File: config.mk
export PLATFORM = asap7
export DESIGN_NAME = multi_dataflow_ctrl_fsm
export DESIGN_NICKNAME = d
export VERILOG_FILES = /design/src/rtl/multi_dataflow_ctrl_fsm.sv
export SDC_FILE = /design/constraint.sdc
export NUM_CORES = 1
export LEC_CHECK = 0
export BUFFER_PORTS_ARGS = -buffer_cell BUFx2_ASAP7_75t_R
export CAP_MARGIN = 20
export CORE_MARGIN = 1
export CORE_UTILIZATION = 55
export CORNER = TC
export CTS_CLUSTER_SIZE = 14
export DETAILED_ROUTE_END_ITERATION = 8
export PLACE_DENSITY = 0.86
export SYNTH_ARGS = -nofsm -noshare
export SYNTH_HDL_FRONTEND = slang
export SYNTH_SLANG_ARGS = --single-unit
File: constraint.sdc
# times in ps, capacitances in fF
create_clock -name clk_i -period 1486 [get_ports clk_i]
set_input_delay 297.2 -clock clk_i [delete_from_list [all_inputs] [get_ports clk_i]]
set_output_delay 297.2 -clock clk_i [all_outputs]
set_load 5 [all_outputs]
File: src/rtl/multi_dataflow_ctrl_fsm.sv
// Job sequencer for the multi_dataflow HWPE: clear, start, count output beats, signal done.
// Optional stall watchdog is compiled in with `define MULTI_DATAFLOW_FSM_WATCHDOG_EN.
module multi_dataflow_ctrl_fsm #(
  parameter int CNT_W       = 32,
  parameter int DIM_W       = 16,
  parameter int WDOG_CYCLES = 65536
) (
  input  logic             clk_i,
  input  logic             rst_i,
  input  logic             trigger_i,
  input  logic [DIM_W-1:0] width_i,
  input  logic [DIM_W-1:0] height_i,
  input  logic             engine_ready_i,
  input  logic             out_hs_i,
  input  logic             src_done_i,
  output logic             engine_clear_o,
  output logic             engine_start_o,
  output logic             stream_in_start_o,
  output logic             stream_out_start_o,
  output logic             busy_o,
  output logic             evt_done_o,
  output logic             err_len_o,
  output logic             timeout_o,
  output logic [CNT_W-1:0] expected_len_o,
  output logic [CNT_W-1:0] beat_cnt_o
);

  typedef enum logic [2:0] {
    S_IDLE,
    S_CLEAR,
    S_START,
    S_RUN,
    S_DONE
  } state_t;

  state_t             r_state;
  state_t             w_next;
  logic [CNT_W-1:0]   r_len;
  logic [CNT_W-1:0]   r_beat_cnt;
  logic               r_src_sticky;
  logic               r_err_len;
  logic [2*DIM_W-1:0] w_prod;
  logic [CNT_W-1:0]   w_len;
  logic [CNT_W-1:0]   w_beat_inc;
  logic               w_accept;
  logic               w_at_len;
  logic               w_exit;
  logic               w_wdog_hit;
  logic               w_wdog_abort;

  assign w_prod     = {{DIM_W{1'b0}}, width_i} * {{DIM_W{1'b0}}, height_i};
  assign w_len      = CNT_W'(w_prod);
  assign w_accept   = (r_state == S_IDLE) && trigger_i && engine_ready_i;
  assign w_beat_inc = r_beat_cnt + CNT_W'(1);
  // The beat arriving this cycle may complete the job, so it counts toward the exit test.
  assign w_at_len   = (r_beat_cnt == r_len) || (out_hs_i && (w_beat_inc == r_len));
  assign w_exit     = (r_state == S_RUN) && w_at_len && (r_src_sticky || src_done_i);
  assign w_wdog_abort = (r_state == S_RUN) && !w_exit && w_wdog_hit;

  always_comb begin
    w_next = r_state;
    case (r_state)
      S_IDLE:  if (w_accept && (w_len != '0)) w_next = S_CLEAR;
      S_CLEAR: w_next = S_START;
      S_START: w_next = S_RUN;
      S_RUN: begin
        if (w_exit)            w_next = S_DONE;
        else if (w_wdog_abort) w_next = S_IDLE;
      end
      S_DONE:  w_next = S_IDLE;
      default: w_next = S_IDLE;
    endcase
  end

  always_ff @(posedge clk_i) begin
    if (rst_i) begin
      r_state      <= S_IDLE;
      r_len        <= '0;
      r_beat_cnt   <= '0;
      r_src_sticky <= 1'b0;
      r_err_len    <= 1'b0;
    end else begin
      r_state   <= w_next;
      r_err_len <= w_accept && (w_len == '0);
      if (w_accept && (w_len != '0)) r_len <= w_len;
      if (r_state == S_CLEAR) begin
        r_beat_cnt   <= '0;
        r_src_sticky <= 1'b0;
      end else if (r_state == S_RUN) begin
        if (out_hs_i && (r_beat_cnt != r_len)) r_beat_cnt <= w_beat_inc;
        if (src_done_i) r_src_sticky <= 1'b1;
      end
    end
  end

`ifdef MULTI_DATAFLOW_FSM_WATCHDOG_EN
  localparam int WCW = (WDOG_CYCLES > 2) ? $clog2(WDOG_CYCLES) : 1;

  logic [WCW-1:0] r_stall;
  logic           r_timeout;

  assign w_wdog_hit = !out_hs_i && (r_stall == WCW'(WDOG_CYCLES - 1));

  // Stall counter restarts on RUN entry and on every accepted output beat.
  always_ff @(posedge clk_i) begin
    if (rst_i) begin
      r_stall   <= '0;
      r_timeout <= 1'b0;
    end else begin
      r_timeout <= w_wdog_abort;
      if (r_state == S_START || out_hs_i) r_stall <= '0;
      else if (r_state == S_RUN)          r_stall <= r_stall + WCW'(1);
    end
  end

  assign timeout_o = r_timeout;
`else
  logic w_unused_wdog;
  assign w_unused_wdog = (WDOG_CYCLES == 0);
  assign w_wdog_hit    = 1'b0;
  assign timeout_o     = 1'b0;
`endif

  assign engine_clear_o     = (r_state == S_CLEAR) || timeout_o;
  assign engine_start_o     = (r_state == S_START);
  assign stream_in_start_o  = (r_state == S_START);
  assign stream_out_start_o = (r_state == S_START);
  assign busy_o             = (r_state != S_IDLE);
  assign evt_done_o         = (r_state == S_DONE);
  assign err_len_o          = r_err_len;
  assign expected_len_o     = r_len;
  assign beat_cnt_o         = r_beat_cnt;

endmodule

==> results.yml, run 1 <==
outcome:
  outcome: "finished, final reports clean"
clocking:
  cts_made_buffers: 9
  htree_levels: 3
  clock_latency_ps: 64
  cts_tree: "built"
  cts_buffer_depth: 2
  path_clk_slew_ps: 24
  root_buffer: "BUFx4"
  cts-resized-gates: 0
  holdBufCountCts: 0
  post-cts-setup-buffers: 0
  cts_sinks: 69
critical_path:
  reg2reg_from: "beat_cnt_o[4]"
  crit_buf_inv: 6
  ff2ff_path_depth: 10
  start_kind: "input pin"
  path_delay_family: "simple AND/OR/NAND/NOR gates"
  worst_path_most_repeated_cell: "FAx1"
  crit_type: "in2reg"
  rrSetupSlack_ps: 957
  setup.worst_path.end_class: "flop"
  worstPathRequired_ps: 1536
  path_cells: "BUFx2 -> AND2x2 -> FAx1 -> INVx1 -> FAx1 -> INVx1 -> FAx1 -> INVx1 -> FAx1 -> INVx1 -> FAx1 -> INVx1 -> FAx1 -> XNOR2x1 -> OR4x1 -> OR4x2 -> AND4x1 -> OR3x1 -> OR4x1 -> OR4x1 -> OR5x1 -> NOR3x2 -> AO222x2"
  slowest_stage: "FAx1"
  slowest_delay_ps: 121
  cp_max_fo: 30
  timing.rr.end: "r_state[0]"
  arrival_ps: 1290
floorplanning:
  ioPinCount: 110
  num_rows: 70
  fp.dieH_microns: 21.24
  die_w_microns: 21.24
  initial_utilization_pct: 56.22
  die_area_sq_um: 451.3
  core_area_sq_um: 362.3
yosys:
  syn-cell-area_sq_um: 203.7
  ys_warn_count: 1
  synth_nets: 2065
  synth_area_leader_cell: "FAx1"
  synth-compound-area-share_pct: 12.00
  synth_cell_types: 44
  synth_comb_area_leader: "simple AND/OR/NAND/NOR gates"
  synthAdderAreaFrac_pct: 20.03
  syn_inst: 1840
  yosysMostFrequentCell: "INVx1"
  synth_flop_cell: "DFFHQNx1"
  synth_xor_area_share_pct: 15.40
  yosys-top-cells-area: "FAx1 19%, AND2x2 13%, DFFHQNx1 9.9%, XNOR2x2 9.6%, INVx1 8.5%"
  syn_area_per_cell_sq_um: 0.1107
  synth_async_sr_flop_share_pct: 0
  ys_ff_latch: 69
  synth_top_area_share_pct: 18.74
  ys_seq_area_share_pct: 9.878
  ys_top_cells_by_count: "395 x INVx1, 311 x AND2x2, 187 x FAx1, 122 x XNOR2x2, 83 x NOR2x1"
  synth-simple-area-share_pct: 30.94
global_routing:
  grt_first_pass_wirelength_microns: 6660
  grt_max_degree: 40
  grtUsageTotal_pct: 10.92
  gr-total-overflow: 0
  grt_pass1_vias: 14080
job:
  cap_viol_max_count: 0
worst_hold_path:
  hp-class: "reg2reg"
  hp-start: "expected_len_o[29]"
  whs_path_depth: 1
  holdPathEnd: "expected_len_o[29]"
timing:
  fin_crit_sh_pct: 83.41
  tightestPinTransition_ps: 225.8
  finalHoldViolCount: 0
  period_minus_slack_ps: 1239
  max_freq_mhz: 806.8
  rsz0062_at_grt: "no"
  finClkSkew_ps: 4.311
  finalSetupViolations: 0
  slew_headroom_pct: 29.45
  finalSetupTns_ps: 0
  maxSlewViolCount: 0
layout:
  fillCellCount: 1754
  antenna_cells: 0
  area_delta_synth_final_pct: 3.486
  seq_area_sq_um: 20.12
  multi_input_area_sq_um: 159.6
  drive_above_1_share_pct: 39.68
  nNetsFinal: 2100
detailed_routing:
  ant_nets: 0
  totalWireLength_microns: 4047
  wl_m3_microns: 2128
  dr.pass1.iters: 4
  drc: 0
  via_count: 14740
  first_iter_violations: 402
  drt-wirelength-per-cell_microns: 2.003
  wirelength_m2_microns: 1348
  wl_m4_microns: 475
  avgViaCountPerCell: 7.298
placed_design:
  post-dp-hpwl_microns: 3386
  routabilityCongestion: 0.6144
  io_buffers: 108
through the flow:
step	hold WS, ps	instances	util (%)	instance area, sq um	setup WS, ps
2_1_floorplan	64.75	1840	-	203.7	247.5
3_3_place_gp	72.20	2004	57.72	209.1	188.3
3_5_place_dp	72.14	2004	57.72	209.1	179.0
4_1_cts	72.05	2020	58.18	210.8	248.9
5_1_grt	75.22	2020	58.18	210.8	203.1
6_report	72.16	2020	58.18	210.8	246.6
state kept, by name, indices dropped and copies added, names as in the netlist:
name	cells
r_state	3
beat_cnt_o	32
r_src_sticky	1
expected_len_o	32
err_len_o	1
cell families (layout without fill, tap and decap cells):
| kind of cell | count (synthesis) | in the layout |
|---|---|---|
| and+or+nand+nor | 695 | 695 |
| buffers and inverters | 480 | 520 |
| adders and majority gates | 207 | 207 |
| xor gates and xnor gates | 195 | 195 |
| AOI/OAI and AO/OA | 193 | 193 |
| DFF | 69 | 69 |
| other | 1 | 1 |
metal layers:
metal / vias up / GRT usage [%] / part of all wire (%)
M7: - / 0.1240 / 0.12
M6: 3 / 0 / 0.049
M5: 7 / 1.780 / 2.1
M4: 123 / 2.232 / 12
M3: 1128 / 23.92 / 53
M2: 8099 / 24.63 / 33
M1: 5381 / - / -
worst register-to-register path: stages (launching register included):
cell,delay (ps)
DFFHQNx1,74
OR5x1,76
OR4x2,81
OR3x2,62
OR4x1,52
XOR2x2,32
AO221x1,30
OR5x1,44
OAI21x1,25
NAND2x1,12
OA211x2,37
worst max path at each step:
stage / start / end / slack [ps] / depth (start not counted)
2_1_floorplan: width_i[0] / expected_len_o[31] / 247 / 26
3_3_place_gp: height_i[2] / expected_len_o[31] / 188 / 23
3_5_place_dp: height_i[2] / expected_len_o[31] / 179 / 23
4_1_cts: height_i[2] / expected_len_o[31] / 249 / 23
5_1_grt: height_i[2] / expected_len_o[31] / 203 / 23
6_report: height_i[2] / expected_len_o[31] / 247 / 23
cells in the final DEF, fill, tap and decap left out, drive strengths merged, types with 2 or more instances in the layout:
master  instances
AO32            4
OR4            26
INV           399
AND4           26
OA211          24
AO221          35
OR2            33
OA22            6
BUF           121
AOI22           4
XOR2           66
XNOR2         129
NAND2          73
DFFHQN         69
OA21           25
AOI21          14
OAI21          27
AND2          311
AO21           26
NAND3           2
OAI22           8
OA222           2
OR5            12
OR3            52
AND5           10
AND3           60
NOR3            7
FA            187
MAJ            20
OA31            4
AOI211         10
NOR2           83
layout make-up:
cell class,count,share of cell area (%)
Clock buffer,12,0.6225
Clock inverter,4,0.1729
Inverter,395,8.196
Multi-Input combinational cell,1290,75.73
Sequential cell,69,9.545
Tap cell,140,1.937
Tie cell,1,0.02075
Timing Repair Buffer,109,3.776
Power of run 1 is not shown: default switching activity piles up to over one toggle a cycle in this logic, so the estimate is an artifact.
==> run 2: changes to the inputs <==
- PLACE_DENSITY: 0.86 -> 0.88
- clock period: 1486 -> 1040 ps (I/O delays scaled with it)
==> results.yml, run 2 (same netlist as run 1, synthesis figures left out) <==
detailed_routing:
  first_iter_violations: 472
  via_count: 16110
  totalWireLength_microns: 4580
  avgViaCountPerCell: 7.248
  dr.pass1.iters: 4
  ant_nets: 0
  drt-wirelength-per-cell_microns: 2.060
  drc: 0
layout:
  layout.cells.most_common_list: "395 x INVx1, 282 x AND2x2, 200 x BUFx3, 187 x FAx1, 126 x XNOR2x2"
  postLayoutCellArea_sq_um: 232.9
  area_delta_synth_final_pct: 14.34
  fillCellCount: 1544
  drive_above_1_share_pct: 45.99
  layout_commonest_cell: "INVx1"
  antenna_cells: 0
  nNetsFinal: 2303
worst_hold_path:
  whs_path_depth: 1
  hp-class: "reg2reg"
job:
  cap_viol_max_count: 0
clocking:
  htree_levels: 3
  cts_sinks: 69
  clock_latency_ps: 63
  root_buffer: "BUFx4"
  path_clk_slew_ps: 24
  cts_tree: "built"
  cts_buffer_depth: 2
  cts_made_buffers: 9
timing:
  finalHoldViolCount: 0
  finalSetupTns_ps: 0
  rsz0062_at_grt: "yes"
  finClkSkew_ps: 4.514
  max_freq_mhz: 963.2
  finalSetupViolations: 0
  period_minus_slack_ps: 1038
  maxSlewViolCount: 0
  slew_headroom_pct: 25.35
  fin_crit_sh_pct: 99.83
  tightestPinTransition_ps: 238.9
  whs_ps: 75.43
floorplanning:
  ioPinCount: 110
  die_area_sq_um: 451.3
  die_w_microns: 21.24
  initial_utilization_pct: 56.22
  num_rows: 70
  fp.dieH_microns: 21.24
  core_area_sq_um: 362.3
critical_path:
  worst_path_most_repeated_cell: "FAx1"
  slowest_stage: "OR5x1"
  cp_max_fo: 11
  crit_type: "in2reg"
  worstPathRequired_ps: 1089
  arrival_ps: 1087
  start_kind: "input pin"
  setup.worst_path.end_class: "flop"
  slowest_delay_ps: 63
  ff2ff_path_depth: 10
global_routing:
  grtUsageTotal_pct: 11.64
  gr-total-overflow: 0
  grt_first_pass_wirelength_microns: 7178
  grt_pass1_vias: 15490
  grt_max_degree: 40
placed_design:
  routabilityCongestion: 0.6078
  post-dp-hpwl_microns: 3769
  io_buffers: 108
  placed_area_sq_um: 225.9
outcome:
  outcome: "finished, final reports clean"
run 2: per-stage QoR:
| stage | cells | worst slack (ps) | utilization [%] |
|---|---|---|---|
| 6_report | 2223 | 1.752 | 64.29 |
| 5_1_grt | 2223 | -34.12 | 64.29 |
| 4_1_cts | 2201 | 3.026 | 62.94 |
| 3_5_place_dp | 2182 | -84.78 | 62.35 |
| 3_3_place_gp | 2182 | -54.61 | 62.35 |
| 2_1_floorplan | 1840 | -25.38 | - |
run 2: critical path, delay by kind of cell:
family                   cells  cell delay (ps)
AND/OR/NAND/NOR              9              340
adder cells (fa/ha/maj)      6              278
buffers and inverters        8              191
XOR/XNOR                     1               37
AO/OA/AOI/OAI                1               25
run 2: repair_timing:
item	4_1_cts	5_1_grt
hold buffers	0	0
resized for setup	0	81
endpoints found under the setup margin	31	34
gates cloned	0	2
pin swaps	1	69
setup buffers	3	20
run 2: area by class of cell:
| cell class | count | area [sq um] | share of cell area [%] |
|---|---|---|---|
| repair buffers | 312 | 27.98 | 12.01 |
| inverters | 395 | 17.28 | 7.418 |
| tie cells | 1 | 0.04374 | 0.01878 |
| clock buffers | 13 | 1.560 | 0.6698 |
| clock inverters | 3 | 0.2916 | 0.1252 |
| well taps | 140 | 4.082 | 1.753 |
| multi-input cells | 1290 | 161.6 | 69.36 |
| flip-flops and latches | 69 | 20.12 | 8.638 |
run 2: routing by layer:
metal,vias to the layer above,global-route usage (%),wire [microns]
M1,5797,-,-
M4,134,1.488,448
M2,8912,24.61,1413
M7,-,0,7
M5,4,1.923,105
M3,1261,27.60,2604
M6,4,0,0
run 2: final timing paths:
check	start	to	slack, ps
setup / recovery	height_i[9]	expected_len_o[19]	2
hold / removal	expected_len_o[29]	expected_len_o[29]	75
setup reg to reg	beat_cnt_o[2]	r_state[0]	511
hold reg to reg	expected_len_o[29]	expected_len_o[29]	75
Power of run 2 is left out for the same reason.
